<file path="src/rtl/bitop16_pkg.sv">
// Shared types for the bitop16 datapath and its round-robin arbiter.
// Holds the opcode encoding, the arbiter FSM state type and the bitwise
// evaluation function used by the combinational datapath.
package bitop16_pkg;

    localparam int DATA_W = 16;

    // Opcode encoding shared by every requester of the logic unit
    typedef enum logic [1:0] {
        OP_AND  = 2'b00,
        OP_OR   = 2'b01,
        OP_XOR  = 2'b10,
        OP_NAND = 2'b11
    } bitop_e;

    // IDLE: no result held; RESP: a result is waiting for the consumer
    typedef enum logic {
        IDLE = 1'b0,
        RESP = 1'b1
    } arb_state_e;

    // Pure bitwise evaluation; no carries cross bit positions
    function automatic logic [DATA_W-1:0] bitop_eval(
        input logic [DATA_W-1:0] a,
        input logic [DATA_W-1:0] b,
        input bitop_e            op
    );
        logic [DATA_W-1:0] res;
        case (op)
            OP_AND:  res = a & b;
            OP_OR:   res = a | b;
            OP_XOR:  res = a ^ b;
            OP_NAND: res = ~(a & b);
            default: res = '0;
        endcase
        return res;
    endfunction

endpackage

</file>
<file path="src/rtl/bitop16.sv">
// Shared 16-bit bitwise logic unit (AND / OR / XOR / NAND).
// Purely combinational: the arbiter registers the result itself.
module bitop16
    import bitop16_pkg::*;
(
    input  logic [DATA_W-1:0] a_i,
    input  logic [DATA_W-1:0] b_i,
    input  bitop_e            op_i,
    output logic [DATA_W-1:0] result_o
);

    // Evaluate the selected bitwise operation on the muxed operands
    always_comb begin
        result_o = bitop_eval(a_i, b_i, op_i);
    end

endmodule

</file>
<file path="src/rtl/bitop16_arbiter.sv">
// Round-robin arbiter and sequencer sharing one bitop16 unit among
// NUM_REQ requesters. One request is accepted per cycle; its result is
// registered and returned with the requester index over a valid/ready
// response handshake.
// Optional feature macro: BITOP16_ARB_LOCK_EN adds the req_lock_i port,
// which lets a granted requester keep round-robin priority for a burst.
module bitop16_arbiter
    import bitop16_pkg::*;
#(
    parameter int NUM_REQ = 4,
    parameter int ID_W    = $clog2(NUM_REQ)
) (
    input  logic                      clk,
    input  logic                      rst_n,
    input  logic [NUM_REQ-1:0]        req_valid_i,
    output logic [NUM_REQ-1:0]        req_ready_o,
    input  logic [DATA_W*NUM_REQ-1:0] req_a_i,
    input  logic [DATA_W*NUM_REQ-1:0] req_b_i,
    input  logic [2*NUM_REQ-1:0]      req_op_i,
`ifdef BITOP16_ARB_LOCK_EN
    input  logic [NUM_REQ-1:0]        req_lock_i,
`endif
    output logic                      rsp_valid_o,
    input  logic                      rsp_ready_i,
    output logic [DATA_W-1:0]         rsp_data_o,
    output logic [ID_W-1:0]           rsp_id_o
);

    arb_state_e        state_q;
    logic [ID_W-1:0]   rrPtr_q;
    logic [ID_W-1:0]   rrPtr_d;
    logic              rspValid_q;
    logic [DATA_W-1:0] rspData_q;
    logic [ID_W-1:0]   rspId_q;

    logic [NUM_REQ-1:0] validRot;
    logic               candFound;
    logic [ID_W-1:0]    candOff;
    logic [ID_W:0]      candSum;
    logic [ID_W-1:0]    candId;
    logic [ID_W:0]      nextSum;
    logic [ID_W-1:0]    nextPtr;

    logic [DATA_W-1:0]  candA;
    logic [DATA_W-1:0]  candB;
    bitop_e             candOp;
    logic [DATA_W-1:0]  candResult;

    logic               accEn;
    logic               handshake;
    logic [NUM_REQ-1:0] reqReady;

    // Rotate the valid vector so bit 0 is the requester at rr_ptr, then
    // pick the lowest set bit; that offset plus rr_ptr (mod NUM_REQ) is
    // the grant candidate for this cycle
    always_comb begin
        validRot  = NUM_REQ'({req_valid_i, req_valid_i} >> rrPtr_q);
        candFound = 1'b0;
        candOff   = '0;
        for (int j = NUM_REQ - 1; j >= 0; j--) begin
            if (validRot[j]) begin
                candFound = 1'b1;
                candOff   = ID_W'(j);
            end
        end
        candSum = {1'b0, rrPtr_q} + {1'b0, candOff};
        if (candSum >= (ID_W+1)'(NUM_REQ)) begin
            candSum = candSum - (ID_W+1)'(NUM_REQ);
        end
        candId = candSum[ID_W-1:0];
    end

    // Pointer value after a normal grant: one past the candidate, wrapping
    // from NUM_REQ-1 back to 0
    always_comb begin
        nextSum = {1'b0, candId} + (ID_W+1)'(1);
        if (nextSum == (ID_W+1)'(NUM_REQ)) begin
            nextPtr = '0;
        end else begin
            nextPtr = nextSum[ID_W-1:0];
        end
    end

`ifdef BITOP16_ARB_LOCK_EN
    logic lockHit;

    // A locked grant keeps the pointer on the candidate so it wins again;
    // the first unlocked grant releases it by advancing normally
    always_comb begin
        lockHit = 1'b0;
        for (int i = 0; i < NUM_REQ; i++) begin
            if (candId == ID_W'(i)) begin
                lockHit = req_lock_i[i];
            end
        end
        rrPtr_d = lockHit ? candId : nextPtr;
    end
`else
    // Without the lock feature the pointer always moves past the grantee
    always_comb begin
        rrPtr_d = nextPtr;
    end
`endif

    // Select the candidate's operands and opcode for the shared datapath
    always_comb begin
        candA  = '0;
        candB  = '0;
        candOp = OP_AND;
        for (int i = 0; i < NUM_REQ; i++) begin
            if (candId == ID_W'(i)) begin
                candA  = req_a_i[DATA_W*i +: DATA_W];
                candB  = req_b_i[DATA_W*i +: DATA_W];
                candOp = bitop_e'(req_op_i[2*i +: 2]);
            end
        end
    end

    bitop16 u_bitop16 (
        .a_i      (candA),
        .b_i      (candB),
        .op_i     (candOp),
        .result_o (candResult)
    );

    // Accept a new request whenever the result register is empty or is
    // being drained this cycle; ready is forced low while reset is held
    always_comb begin
        accEn     = (state_q == IDLE) || ((state_q == RESP) && rsp_ready_i);
        handshake = accEn && candFound;
        reqReady  = '0;
        for (int i = 0; i < NUM_REQ; i++) begin
            if (rst_n && handshake && (candId == ID_W'(i))) begin
                reqReady[i] = 1'b1;
            end
        end
    end

    // Arbiter FSM: a handshake loads a fresh result from either state; a
    // drained result with nothing new pending returns to IDLE while data
    // and id keep their last values
    always_ff @(posedge clk or negedge rst_n) begin
        if (!rst_n) begin
            state_q    <= IDLE;
            rrPtr_q    <= '0;
            rspValid_q <= 1'b0;
            rspData_q  <= '0;
            rspId_q    <= '0;
        end else begin
            case (state_q)
                IDLE: begin
                    if (handshake) begin
                        state_q    <= RESP;
                        rspValid_q <= 1'b1;
                        rspData_q  <= candResult;
                        rspId_q    <= candId;
                        rrPtr_q    <= rrPtr_d;
                    end
                end
                RESP: begin
                    if (handshake) begin
                        state_q    <= RESP;
                        rspValid_q <= 1'b1;
                        rspData_q  <= candResult;
                        rspId_q    <= candId;
                        rrPtr_q    <= rrPtr_d;
                    end else if (rsp_ready_i) begin
                        state_q    <= IDLE;
                        rspValid_q <= 1'b0;
                    end
                end
                default: begin
                    state_q    <= IDLE;
                    rspValid_q <= 1'b0;
                end
            endcase
        end
    end

    assign req_ready_o = reqReady;
    assign rsp_valid_o = rspValid_q;
    assign rsp_data_o  = rspData_q;
    assign rsp_id_o    = rspId_q;

endmodule

</file>
<file path="config.mk">
export PLATFORM = ihp-sg13g2
export DESIGN_NAME = bitop16_arbiter
export DESIGN_NICKNAME = d
export VERILOG_FILES = /design/src/rtl/bitop16_pkg.sv /design/src/rtl/bitop16.sv /design/src/rtl/bitop16_arbiter.sv
export SDC_FILE = /design/constraint.sdc
export NUM_CORES = 1
export LEC_CHECK = 0
export CAP_MARGIN = 25
export CORE_UTILIZATION = 39
export DETAILED_ROUTE_END_ITERATION = 10
export DONT_BUFFER_PORTS = 1
export GPL_TIMING_DRIVEN = 0
export PLACE_DENSITY = 0.56
export SLEW_MARGIN = 20
export SYNTH_ARGS = -nofsm -noshare
export SYNTH_HDL_FRONTEND = slang
export SYNTH_SLANG_ARGS = --single-unit
export TNS_END_PERCENT = 10
</file>
<file path="constraint.sdc">
create_clock -name clk -period 4.34 [get_ports clk]
set_clock_uncertainty 0.2 [all_clocks]
set_input_delay 0.217 -clock clk [delete_from_list [all_inputs] [get_ports clk]]
set_output_delay 0.217 -clock clk [all_outputs]
set_load 0.02 [all_outputs]
</file>
## After elaboration in Yosys (flattened, before gate mapping)

Cells that the tools add are included.

| operators by class | value |
|---|---|
| bitwise gates (word level) | 5 |
| multiplexer cells | 38 |
| shift-type cells | 1 |
| eq/ne operators | 9 |
| $lt $le $gt $ge | 1 |
| reduce and logical (&&, ||, !) cells | 11 |
| add/sub/neg operators | 3 |

Operators with widths:

| operator | number |
|---|---|
| 2-to-1 mux 16 bit | 9 |
| one-hot mux 16 bit (4 select lines) | 1 |
| 2-to-1 mux 2 bit | 12 |
| bitwise AND 16 bit | 1 |
| inverter 16 bit | 1 |
| bitwise OR 16 bit | 1 |
| XOR 16 bit | 1 |
| 2-to-1 mux 1 bit | 14 |
| == test 2 bit, second input constant | 4 |
| right shift 8 x 2 -> 4 bit | 1 |
| logical AND 1 bit | 7 |
| == test 2 x 1 -> 1 bit, second input constant | 2 |
| logical NOT 2 bit | 2 |
| one-hot mux 1 bit (2 select lines) | 2 |
| adder 2 x 1 -> 3 bit, second input constant | 1 |
| adder 2 x 2 -> 3 bit | 1 |
| == test 3 bit, second input constant | 1 |
| >= comparator 3 bit, second input constant | 1 |
| != test 3 x 2 -> 1 bit, second input constant | 1 |
| != test 2 bit, second input constant | 1 |
| AND reduction 2 bit | 1 |
| subtractor 2 x 1 -> 2 bit, second input constant | 1 |
| logical OR 1 bit | 1 |
| inverter 1 bit | 1 |

| storage, ports and cells | value |
|---|---|
| output and inout port bits | 23 |
| input port bits | 143 |
| register bits after elaboration | 22 |
| word-level logic and storage cells | 73 |

## Longest topological paths before layout

Gate-level depths: netlist of the first run.

| logic depth | value |
|---|---|
| depth in word-level cells | 17 |
| mapped depth | 12 |
| mapped depth without buffers | 8 |

## Hierarchy

From an unflattened synthesis of the first run, not the netlist that was laid out.

| unflattened totals | value |
|---|---|
| cells, all modules | 441 |
| area, all modules | 5,749.0 um2 |

Modules (own cells, without submodules):

| module | seq. area each (um2) | instances | area an instance (um2) | cells an instance |
|---|---|---|---|---|
| bitop16_arbiter | 1,077.8 | 1 | 4,689.4 | 352 |
| bitop16 | 0.0 | 1 | 1,059.6 | 89 |

## Worst setup path after synthesis of the first run

OpenSTA, ideal clock, no wires.

| timing path | value |
|---|---|
| path type | in2reg |
| start point | input port req_valid_i[0] |
| end point | register rspData_q[10], in the netlist rsp_data_o[10] |
| arrival | 1.341 ns |
| buffers on the path | 4 |
| required time | 4.017 ns |
| stages on the path | 12 |
| library setup time | 0.123 ns |
| slack | 2.676 ns |
| cells stage by stage | buf_8 > or2_1 > a21o_1 > nand3_1 > buf_2 > a22oi_1 > and4_1 > buf_2 > buf_4 > a22oi_1 > nand2_1 > o21ai_1 |

| on the way | value |
|---|---|
| longest elaborated chain between the ends | 17 |
| elaborated cells on any way between the ends | 40 |
| classes of those cells | 2 x add/sub; 1 x order compare; 6 x eq/ne; 1 x shift; 23 x mux; 4 x bitwise; 3 x reduce/logical |

Ends and longest elaborated chain:

| element | line | text |
|---|---|---|
| start: declaration | bitop16_arbiter.sv:15 | `input logic [NUM_REQ-1:0] req_valid_i,` |
| right shift 8 x 2 -> 4 bit (*) | bitop16_arbiter.sv:57 | `validRot = NUM_REQ'({req_valid_i, req_valid_i} >> rrPtr_q);` |
| 2-to-1 mux 2 bit (4 in series) | bitop16_arbiter.sv:61 | `if (validRot[j]) begin` |
| adder 2 x 2 -> 3 bit | bitop16_arbiter.sv:66 | `candSum = {1'b0, rrPtr_q} + {1'b0, candOff};` |
| >= comparator 3 bit / subtractor 2 x 1 -> 2 bit (equally long branches) | bitop16_arbiter.sv:67, bitop16_arbiter.sv:68 |  |
| 2-to-1 mux 2 bit | bitop16_arbiter.sv:67 | `if (candSum >= (ID_W+1)'(NUM_REQ)) begin` |
| logical NOT 2 bit | bitop16_arbiter.sv:111 | `if (candId == ID_W'(i)) begin` |
| 2-to-1 mux 16 bit (4 in series) | bitop16_arbiter.sv:111 |  |
| bitwise AND 16 bit | bitop16_pkg.sv:30, bitop16_pkg.sv:33 |  |
| inverter 16 bit | bitop16_pkg.sv:33 | `OP_NAND: res = ~(a & b);` |
| one-hot mux 16 bit (4 select lines) | bitop16_pkg.sv:29 | `case (op)` |
| 2-to-1 mux 16 bit | bitop16_arbiter.sv:152, bitop16_arbiter.sv:161 |  |
| end signal: assignment | bitop16_arbiter.sv:155 | `rspData_q <= candResult;` |
| end signal: assignment | bitop16_arbiter.sv:164 | `rspData_q <= candResult;` |
| end: declaration | bitop16_arbiter.sv:33 | `logic [DATA_W-1:0] rspData_q;` |

Mark *: on every way between the ends. The rest lies on a longest branch, timed or not. The select of a mux whose other input is x is not followed.
A chain may end at the register's enable or synchronous reset.

## Final worst setup path of the first run

| timing path | value |
|---|---|
| start point | register rrPtr_q[1] |
| end point | register rspData_q[12], in the netlist rsp_data_o[12] |

| on the way | value |
|---|---|
| longest elaborated chain between the ends | 17 |
| elaborated cells on any way between the ends | 40 |
| classes of those cells | 2 x add/sub; 1 x order compare; 6 x eq/ne; 1 x shift; 23 x mux; 4 x bitwise; 3 x reduce/logical |

Ends and longest elaborated chain:

| element | line | text |
|---|---|---|
| start: declaration | bitop16_arbiter.sv:30 | `logic [ID_W-1:0] rrPtr_q;` |
| start signal: assignment | bitop16_arbiter.sv:157 | `rrPtr_q <= rrPtr_d;` |
| start signal: assignment | bitop16_arbiter.sv:166 | `rrPtr_q <= rrPtr_d;` |
| right shift 8 x 2 -> 4 bit | bitop16_arbiter.sv:57 |  |
| 2-to-1 mux 2 bit (4 in series) | bitop16_arbiter.sv:61 |  |
| adder 2 x 2 -> 3 bit | bitop16_arbiter.sv:66 |  |
| >= comparator 3 bit / subtractor 2 x 1 -> 2 bit (equally long branches) | bitop16_arbiter.sv:67, bitop16_arbiter.sv:68 |  |
| 2-to-1 mux 2 bit | bitop16_arbiter.sv:67 |  |
| logical NOT 2 bit | bitop16_arbiter.sv:111 |  |
| 2-to-1 mux 16 bit (4 in series) | bitop16_arbiter.sv:111 |  |
| bitwise AND 16 bit | bitop16_pkg.sv:30, bitop16_pkg.sv:33 |  |
| inverter 16 bit | bitop16_pkg.sv:33 |  |
| one-hot mux 16 bit (4 select lines) | bitop16_pkg.sv:29 |  |
| 2-to-1 mux 16 bit | bitop16_arbiter.sv:152, bitop16_arbiter.sv:161 |  |

Several ways; a longest one is shown, not always the timed one. The select of a mux whose other input is x is not followed.

==> summary.txt, run 1 <==
WL Metal2 - 7075 um
xor-xnor portion of the synthesized cell area - 0
largest family of logic cells by synthesized area - compound AO/OA/AOI/OAI gates
FMAX - 395.8 MHz
final hold vios - 0
HP Class - in2reg
routed length on Metal4 - 754 um
Vias/cell - 7.270
H-tree depth - 2
Max-Cap Viols - 0
Detailed Route Iter0 Violations - 190
DR vias - 2719
FF+latch count, synth - 22
hold depth - 2
Crit Path Class - reg2reg
FF-to-FF End - rsp_data_o[12]
IO Port Bufs - 0
CTS tree - built
Worst setup EP type - flip-flop
final setup violation count - 0
ANT nets after route - 0
total power - 1018 uW
Die Span Y - 136.9 um
final WL - 14040 um
CTS buffer count - 5
First-pass DRT Iterations - 4
placed cells - 359
Critical Path RT - 4.21 ns
RSZ-0062 raised after global routing - no
setup tns final - 0 ns
WL Metal3 - 6208 um
DIE WIDTH - 136.9 um
Final min period - 2.527 ns
syn nets - 476
Fillers - 678
clock tree buffer depth - 2
Critical R2R Launch - rrPtr_q[1]
tap cell count - 0
max-fanout violation count - 0
Mapped Avg Cell Area - 12.17 um^2
first-pass GRT wire length - 20170 um
Routed WL per cell - 37.53 um
core area - 0.009954 mm^2
# DRC - 0
Final Non-Filler Cells - 374
startpoint types - flip-flop
FP Rows - 26
antenna violations before repair - 0
largest net degree at the start of global routing - 23
Worst Reg-to-Reg Cells - 14
Diodes inserted - 0
Worst Hold End - rsp_valid_o
Max IR drop VDD - 0.003249 V
Max FO, Critical Path - 8
mux cell area share after synthesis - 0
R2R Setup Slk - 1.81 ns
Simple-Gate Fraction of Synth Area - 0.2443
CTS sink count - 22
Final nets - 517
Seq/Total Area, Yosys - 0.2663
area delta synth->final - 9.046%
fin crit share - 0.5822
worst-skew pair later-pin latency - 0.20 ns
CTS resizes - 0
Netlist cell types - 24
Ports - 166
GRT Util Overall - 0.09776
number of global-route vias before repair - 2726
Pins Over Slew Limit - 0
Die ar. - 0.01875 mm^2
global route overflow - 0
Leakage - 0.3566 uW
clk slew on worst S/H paths - 0.05 ns
area fraction in compound gates after synthesis - 0.4051
fraction of layout cells with a size suffix above 1 - 0.05615
outcome - finished clean
root buf cell - buf_4
synth warn - 1
Power per Cell Area - 230.5 mW/mm^2
Worst slew margin - 0.8362
Worst Tran Pin Value - 0.4108 ns
Critical Path AT - 2.39 ns
Syn Inst Count - 333
Post-DP HPWL - 11930 um
Synth Cell Area - 0.004052 mm^2
Placer Congestion - 0.5990
hold path startpoint - req_valid_i[2]
Initial Util - 0.4070
[registers in the layout (all words and copies together), names as in the netlist]
name / flops
rsp_data_o: 16
rrPtr_q: 2
rsp_id_o: 2
rsp_valid_o: 1
state_q: 1
[synth_stat cells]
library cell	n	area share
or2_1	4	0.0090
nand4_1	1	0.0027
nand2b_1	21	0.047
nor2_1	2	0.0036
buf_1	16	0.029
buf_4	4	0.014
nor4_1	2	0.0054
nor2_2	1	0.0027
nand2_2	1	0.0027
inv_1	6	0.0081
o21ai_1	26	0.058
a21oi_1	21	0.047
buf_2	7	0.016
dfrbpq_1	22	0.27
nand2_1	52	0.093
or4_1	1	0.0036
nand3_1	1	0.0022
nor3_1	2	0.0045
nor2b_1	9	0.020
buf_8	3	0.017
and4_1	2	0.0072
and2_1	18	0.040
a22oi_1	106	0.28
a21o_1	5	0.016
[power by group]
group	total [uW]	switching, uW	internal (uW)
Clock	92.3	48.1	43.9
Sequential	455	79.4	376
Combinational	471	277	194
Total	1020	404	614
[cell usage in the layout, fill, tap and decap left out]
cell type	n
inv_1	8
a21oi_1	21
a21o_1	5
buf_8	3
nand2_1	52
nor3_1	2
nand4_1	1
and2_1	18
nand3_1	1
nor4_1	2
nor2b_1	9
o21ai_1	26
dfrbpq_1	22
a22oi_1	106
nand2_2	1
and4_1	2
buf_4	9
nand2b_1	21
nor2_1	2
dlygate4sd3_1	4
or2_1	4
buf_1	46
buf_2	7
or4_1	1
nor2_2	1
[worst max-delay path, cell delays in order, from the launching register on]
cell and delay (ns):
dfrbpq_1 0.20, buf_8 0.08, buf_1 0.16, inv_1 0.10
or4_1 0.20, nand3_1 0.05, buf_2 0.09, buf_1 0.18
a22oi_1 0.20, a22oi_1 0.31, buf_2 0.18, buf_1 0.18
nand2b_1 0.11, a21oi_1 0.07, o21ai_1 0.10
[metal layers]
metal	track usage	vias up	share of wire
Metal1	-	1355	-
Metal2	0.2542	1276	0.50
Metal3	0.1484	88	0.44
Metal4	0.001959	0	0.054
Metal5	0	-	0
[area by class of cell]
cell class	count	area, um^2	share of cell area
clock buffer	5	72.58	0.01643
sequential	22	1078	0.2439
multi-input combinational	275	2633	0.5959
inverter	6	32.66	0.007392
timing repair buffer	34	283.0	0.06407
clock inverter	2	10.89	0.002464
buffer	30	308.4	0.06982
[how the worst max path moves through the flow]
stage	from	to	slack, ns	depth (start not counted)
floorplan	req_valid_i[0]	rsp_data_o[10]	2.68	12
global placement	rrPtr_q[0]	rsp_data_o[10]	2.38	11
detailed placement	rrPtr_q[0]	rsp_data_o[4]	1.85	14
CTS	rrPtr_q[1]	rsp_data_o[5]	1.83	14
global route	rrPtr_q[1]	rsp_data_o[5]	1.61	14
finish	rrPtr_q[1]	rsp_data_o[12]	1.81	14
[cell families after synthesis]
family	Yosys count
AOI/OAI and AO/OA	158
buffers and inverters	36
DFF	22
and+or+nand+nor	117
[timing repair]
| item | 4_1_cts | 5_1_grt |
|---|---|---|
| hold buffers | 4 | 0 |
| hold endpoints to repair | 25 | 0 |
| setup buffers | 0 | 0 |
[through the flow]
step	cell area [um^2]	worst slack, ns	hold slack, ns	util
after global routing	4418	1.606	0.05471	0.4439
after detailed placement	4240	1.848	0.06912	0.4260
after floorplan	4052	2.676	0.04484	-
after CTS	4389	1.831	0.05147	0.4409
after global placement	4052	2.375	0.05827	0.4070
final	4418	1.813	0.05072	0.4439
Note: power is estimated with default switching activity, not from simulation.
==> run 2: changes to the inputs <==
- clock period: 4.34 -> 2.35 ns (I/O delays scaled with it)
==> run 2 against run 1 <==
Register-to-register slack got worse by 1.7 ns. Cell count rose by 14%. Combinational power rose by 110%. Global-route usage rose by 0.40 points. Critical path type unchanged.
==> summary.txt, run 2 (synthesis gave the netlist of run 1 again) <==
GRT Util Overall - 0.1017 (was 0.09776)
WL Metal3 - 6257 um (was 6208 um)
Crit Path Class - reg2reg (unchanged)
Vias/cell - 6.967 (was 7.270)
Worst setup EP type - flip-flop (unchanged)
tap cell count - 0 (unchanged)
Top Family by Delay on Critical Path - buffers and inverters (unchanged)
fraction of layout cells with a size suffix above 1 - 0.07294 (was 0.05615)
Diodes inserted - 0 (unchanged)
FP Rows - 26 (unchanged)
clk slew on worst S/H paths - 0.05 ns (about the same)
Worst Tran Pin Value - 0.3937 ns (was 0.4108 ns)
H-tree depth - 2 (unchanged)
core area - 0.009954 mm^2 (unchanged)
Detailed Route Iter0 Violations - 196 (was 190)
antenna violations before repair - 0 (unchanged)
HP Class - in2reg (unchanged)
Leakage - 0.3258 uW (was 0.3566 uW)
ANT nets after route - 0 (unchanged)
global route overflow - 0 (unchanged)
critical path cell sequence - buf_8 > buf_2 > and2_1 > a22oi_1 > o21ai_1 > buf_2 > buf_1 > buf_1 > a22oi_1 > dlygate4sd3_1 > nand2_1 > a21oi_1 > o21ai_1 (was buf_8 > buf_1 > inv_1 > or4_1 > nand3_1 > buf_2 > buf_1 > a22oi_1 > a22oi_1 > buf_2 > buf_1 > nand2b_1 > a21oi_1 > o21ai_1)
number of global-route vias before repair - 2845 (was 2726)
most frequent cells in the layout - a22oi_1 (106), nand2_1 (52), buf_1 (46), dlygate4sd3_1 (46), o21ai_1 (26) (was a22oi_1 (106), nand2_1 (52), buf_1 (46))
commonest non-fill, non-tap cell in the layout - a22oi_1 (unchanged)
Critical Path AT - 2.09 ns (was 2.39 ns)
max FFs per register - 16 (unchanged)
Worst slew margin - 0.8430 (was 0.8362)
final hold vios - 0 (unchanged)
Max FO, Critical Path - 8 (unchanged)
CTS tree - built (unchanged)
worst-skew pair later-pin latency - 0.20 ns (about the same)
Final min period - 2.218 ns (was 2.527 ns)
outcome - finished clean (unchanged)
RSZ-0062 raised after global routing - no (unchanged)
# DRC - 0 (unchanged)
Placer Congestion - 0.5990 (unchanged)
grt Metal4 use - 0.007346 (was 0.001959)
DIE WIDTH - 136.9 um (unchanged)
final setup violation count - 0 (unchanged)
fin crit share - 0.9437 (was 0.5822)
DR vias - 2961 (was 2719)
Metal2 Use GR - 0.2686 (was 0.2542)
startpoint types - flip-flop (unchanged)
Die ar. - 0.01875 mm^2 (unchanged)
Max IR drop VDD - 0.009211 V (was 0.003249 V)
Initial Util - 0.4070 (unchanged)
GRT Metal3 Usage - 0.1473 (was 0.1484)
WL Metal2 - 7478 um (was 7075 um)
root buf cell - buf_4 (unchanged)
slowest stage cell, crit path - dlygate4sd3_1 (was a22oi_1)
CTS buffer count - 5 (unchanged)
total power - 2002 uW (was 1018 uW)
FMAX - 450.9 MHz (was 395.8 MHz)
Die Span Y - 136.9 um (unchanged)
IO Port Bufs - 0 (unchanged)
final WL - 14790 um (was 14040 um)
first-pass GRT wire length - 21070 um (was 20170 um)
Post-DP HPWL - 11930 um (unchanged)
CTS sink count - 22 (unchanged)
Power per Cell Area - 385.5 mW/mm^2 (was 230.5 mW/mm^2)
max-fanout violation count - 0 (unchanged)
Routed WL per cell - 34.81 um (was 37.53 um)
CP bufs+invs - 6 (was 7)
most used routing layer in global routing - Metal2 (unchanged)
Final nets - 568 (was 517)
clock tree buffer depth - 2 (unchanged)
routed length on Metal4 - 1057 um (was 754 um)
largest net degree at the start of global routing - 23 (unchanged)
Max-Cap Viols - 0 (unchanged)
area delta synth->final - 28.17% (was 9.046%)
Critical Path RT - 2.22 ns (was 4.21 ns)
First-pass DRT Iterations - 4 (unchanged)
peak per-stage delay on the critical path - 0.41 ns (was 0.31 ns)
Pins Over Slew Limit - 0 (unchanged)
Ports - 166 (unchanged)
Hold Slack - 0.0008503 ns (was 0.05072 ns)
## run 2: stage by stage
step                setup slack [ns]  cell area [um^2]  TNS [ns]  utilization  instances
floorplan                     0.6946              4052         0            -        333
global placement              0.3852              4052         0       0.4070        333
detailed placement           -0.1417              4240    -1.035       0.4260        359
CTS                         0.007485              5060         0       0.5084        412
global route                 0.01657              5193         0       0.5217        425
finish                        0.1322              5193         0       0.5217        425
## run 2: cell type report
type | instances | area [um^2]
buffer | 30 | 308.4
clock buffer | 5 | 72.58
clock inverter | 2 | 10.89
fill | 624 | 4761
inverter | 6 | 32.66
multi-input combinational | 275 | 2633
sequential | 22 | 1080
timing repair buffer | 85 | 1056
## run 2: path summary, 6_finish.rpt
path,start,endpoint,slack [ns],cells after the start
max reg2reg,rrPtr_q[1],rsp_data_o[3],0.13,13
min reg2reg,state_q,rsp_valid_o,0.08,1
max in group asynchronous,rst_n,rsp_data_o[14],1.26,3
min in group asynchronous,rst_n,rsp_valid_o,0.37,2
min,req_a_i[37],rsp_data_o[5],0.0009,4
max,rrPtr_q[1],rsp_data_o[3],0.13,13
## run 2: metal layers
| layer | vias to the layer above | share of wire |
|---|---|---|
| Metal1 | 1457 | - |
| Metal2 | 1367 | 0.51 |
| Metal3 | 137 | 0.42 |
| Metal4 | 0 | 0.071 |
| Metal5 | - | 0 |
## run 2: repair_timing
| item | 4_1_cts | 5_1_grt |
|---|---|---|
| hold buffers | 44 | 2 |
| setup buffers | 2 | 7 |
| pin swaps | 2 | 1 |
| setup endpoints to repair | 8 | 16 |
| gates resized for setup | 2 | 9 |
| hold endpoints to repair | 39 | 1 |
| cloned | 0 | 0 |
## run 2: worst register-to-register path, stage delays in order, from the launching register on
cell           delay, ns
dfrbpq_1            0.20
buf_8               0.08
buf_2               0.12
and2_1              0.15
a22oi_1             0.07
o21ai_1             0.05
buf_2               0.14
buf_1               0.15
buf_1               0.24
a22oi_1             0.12
dlygate4sd3_1       0.41
nand2_1             0.04
a21oi_1             0.04
o21ai_1             0.09
## run 2: report_power, final
group	internal (uW)	switching, uW
Sequential	695	146
Clock	81.1	87.8
Combinational	457	534
==> run 3: changes to the inputs <==
- BUFFER_PORTS_ARGS: default -> -buffer_cell sg13g2_buf_4
- CAP_MARGIN: 25 -> 20
- DONT_BUFFER_PORTS: 1 -> default
- PLACE_DENSITY: 0.56 -> 0.75
- REMOVE_ABC_BUFFERS: default -> 1
==> run 3 against run 2 <==
Non-clock buffer count is 108 higher. Die area stayed put. Cell count is 25% higher. Largest cell class is now non-clock buffers. Sequential share of layout area is 4.7 points lower. First-iteration DRC count is 22% higher. Largest power group unchanged. Via count is 13% higher. Fmax is 1.1% higher. Critical endpoint is now rsp_data_o[1]. Worst hold slack better by 0.0027 ns. Clock power hardly changed. Routed wire length is 6.7% higher. Utilization is 15 points higher.
==> summary.txt, run 3 (synthesis gave the netlist of run 1 again) <==
outcome - finished clean (unchanged)
Initial Util - 0.4070 (unchanged)
Seq pwr share - 0.345 (was 0.421)
worst-skew pair later-pin latency - 0.20 ns (about the same)
Post-DP HPWL - 13430 um (was 11930 um)
Critical Path AT - 2.06 ns (was 2.09 ns)
crit path launch - rrPtr_q[1] (unchanged)
slowest stage cell, crit path - dfrbpq_1 (was dlygate4sd3_1)
FMAX - 455.7 MHz (was 450.9 MHz)
antenna violations before repair - 0 (unchanged)
Die Span Y - 136.9 um (unchanged)
area delta synth->final - 65.56% (was 28.17%)
fraction of layout cells with a size suffix above 1 - 0.3490 (was 0.07294)
Clock Power Share - 0.080 (was 0.084)
Top Family by Delay on Critical Path - buffers and inverters (unchanged)
Fillers - 537 (was 624)
Crit Path Class - reg2reg (unchanged)
Pins Over Slew Limit - 0 (unchanged)
Diodes inserted - 0 (unchanged)
hold path startpoint - req_valid_i[2] (was req_a_i[37])
Worst Reg-to-Reg Cells - 14 (was 13)
Sw Share - 0.3710 (was 0.3838)
Power per Cell Area - 320.5 mW/mm^2 (was 385.5 mW/mm^2)
final hold vios - 0 (unchanged)
Detailed Route Iter0 Violations - 239 (was 196)
Max-Cap Viols - 0 (unchanged)
Routed WL per cell - 29.61 um (was 34.81 um)
ANT nets after route - 0 (unchanged)
Max FO, Critical Path - 8 (unchanged)
DP Area - 0.006486 mm^2 (was 0.004240 mm^2)
Cell Int Power - 1352 uW (was 1233 uW)
Leakage - 0.2575 uW (was 0.3258 uW)
net switching power - 797.4 uW (was 768.4 uW)
largest net degree at the start of global routing - 9 (was 23)
CTS tree - built (unchanged)
peak per-stage delay on the critical path - 0.20 ns (was 0.41 ns)
crit-path most repeated cell - buf_4
commonest non-fill, non-tap cell in the layout - buf_4 (was a22oi_1)
DR vias - 3351 (was 2961)
critical path depth - 14 (was 13)
final setup violation count - 0 (unchanged)
fin crit share - 0.9339 (was 0.9437)
most frequent cells in the layout - buf_4 (174), a22oi_1 (106), nand2_1 (52) (was a22oi_1 (106), nand2_1 (52), buf_1 (46), dlygate4sd3_1 (46), o21ai_1 (26))
DIE WIDTH - 136.9 um (unchanged)
first-pass GRT wire length - 23520 um (was 21070 um)
final WL - 15780 um (was 14790 um)
Final min period - 2.195 ns (was 2.218 ns)
root buf cell - buf_4 (unchanged)
startpoint types - flip-flop (unchanged)
Critical R2R Launch - rrPtr_q[1] (unchanged)
critical path cell sequence - buf_2 > nor2_2 > a22oi_1 > o21ai_1 > buf_1 > buf_2 > a22oi_1 > nand2_2 > buf_4 > buf_4 > or2_1 > buf_4 > a21oi_1 > o21ai_1 (was buf_8 > buf_2 > and2_1 > a22oi_1 > o21ai_1 > buf_2 > buf_1 > buf_1 > a22oi_1 > dlygate4sd3_1 > nand2_1 > a21oi_1 > o21ai_1)
CP bufs+invs - 6 (unchanged)
clock tree buffer depth - 2 (unchanged)
combinational power share - 0.575 (was 0.495)
GRT Util Overall - 0.1097 (was 0.1017)
First-pass DRT Iterations - 4 (unchanged)
hold depth - 3 (was 4)
setup tns final - 0 ns (unchanged)
Max IR drop VDD - 0.004243 V (was 0.009211 V)
Critical Path RT - 2.21 ns (was 2.22 ns)
CTS buffer count - 5 (unchanged)
Die ar. - 0.01875 mm^2 (unchanged)
CTS sink count - 22 (unchanged)
Vias/cell - 6.287 (was 6.967)
number of global-route vias before repair - 3402 (was 2845)
tap cell count - 0 (unchanged)
clk slew on worst S/H paths - 0.05 ns (about the same)
FP Rows - 26 (unchanged)
H-tree depth - 2 (unchanged)
RSZ-0062 raised after global routing - no (unchanged)
final instance area - 0.006708 mm^2 (was 0.005193 mm^2)
max FFs per register - 16 (unchanged)
core area - 0.009954 mm^2 (unchanged)
max-fanout violation count - 0 (unchanged)
# DRC - 0 (unchanged)
HP Class - in2reg (unchanged)
Hold Slack - 0.003513 ns (was 0.0008503 ns)
Worst setup EP type - flip-flop (unchanged)
Worst Tran Pin Value - 0.4143 ns (was 0.3937 ns)
Ports - 166 (unchanged)
Placer Congestion - 0.5924 (was 0.5990)
Worst slew margin - 0.8348 (was 0.8430)
Final nets - 676 (was 568)
IO Port Bufs - 165 (was 0)
global route overflow - 0 (unchanged)
[run 3: cell type report]
cell class / count / area, um^2 / share of cell area
repair buffers: 223 / 2881 / 0.4295
multi-input cells: 275 / 2633 / 0.3925
flip-flops and latches: 22 / 1078 / 0.1607
clock buffers: 5 / 72.58 / 0.01082
inverters: 6 / 32.66 / 0.004869
clock inverters: 2 / 10.89 / 0.001623
[run 3: power by group through the flow]
stage / Clock [uW] / Sequential, uW / Combinational (uW)
after CTS: 172 / 742 / 1210
final: 172 / 742 / 1240
after global routing: 187 / 753 / 1340
after detailed placement: 0 / 747 / 1190
after floorplan: 0 / 823 / 558
after global placement: 0 / 754 / 1110
[run 3: timing repair]
| action | in CTS | in global routing |
|---|---|---|
| endpoints found under the setup margin | 15 | 15 |
| hold endpoints to repair | 2 | 0 |
| resized for setup | 9 | 9 |
| hold buffers | 2 | 0 |
| pin swaps | 3 | 1 |
| setup buffers | 7 | 2 |
[run 3: metal layers]
| layer | up-vias | wire length (um) | track usage |
|---|---|---|---|
| Metal3 | 112 | 7152 | 0.1786 |
| Metal1 | 1672 | - | - |
| Metal4 | 2 | 582 | 0.0002449 |
| Metal5 | - | 30 | 0 |
| Metal2 | 1565 | 8017 | 0.2713 |
[run 3: path summary, 6_finish.rpt]
path | slack (ns) | to
worst max-delay path | 0.16 | rsp_data_o[1]
worst min-delay path | 0.004 | state_q
worst max register to register | 0.16 | rsp_data_o[1]
worst min register to register | 0.06 | rsp_valid_o
max in group asynchronous | 1.52 | rsp_data_o[7]
min in group asynchronous | 0.12 | rsp_data_o[14]
[run 3: worst reg2reg max path, delay by kind of cell (launching register included)]
kind | cells | stage delay (ns)
buffers and inverters | 6 | 0.85
AOI/OAI and AO/OA | 5 | 0.54
and+or+nand+nor | 3 | 0.25
DFF | 1 | 0.20
[run 3: per-stage QoR]
step           instances  setup WS [ns]  power, uW    util
6_report             533         0.1554       2150  0.6739
3_3_place_gp         468         -1.495       1859  0.6167
2_1_floorplan        303        -0.2893       1380       -
5_1_grt              533        0.01492       2283  0.6739
3_5_place_dp         516        -0.3964       1936  0.6517
4_1_cts              532        0.03986       2127  0.6701
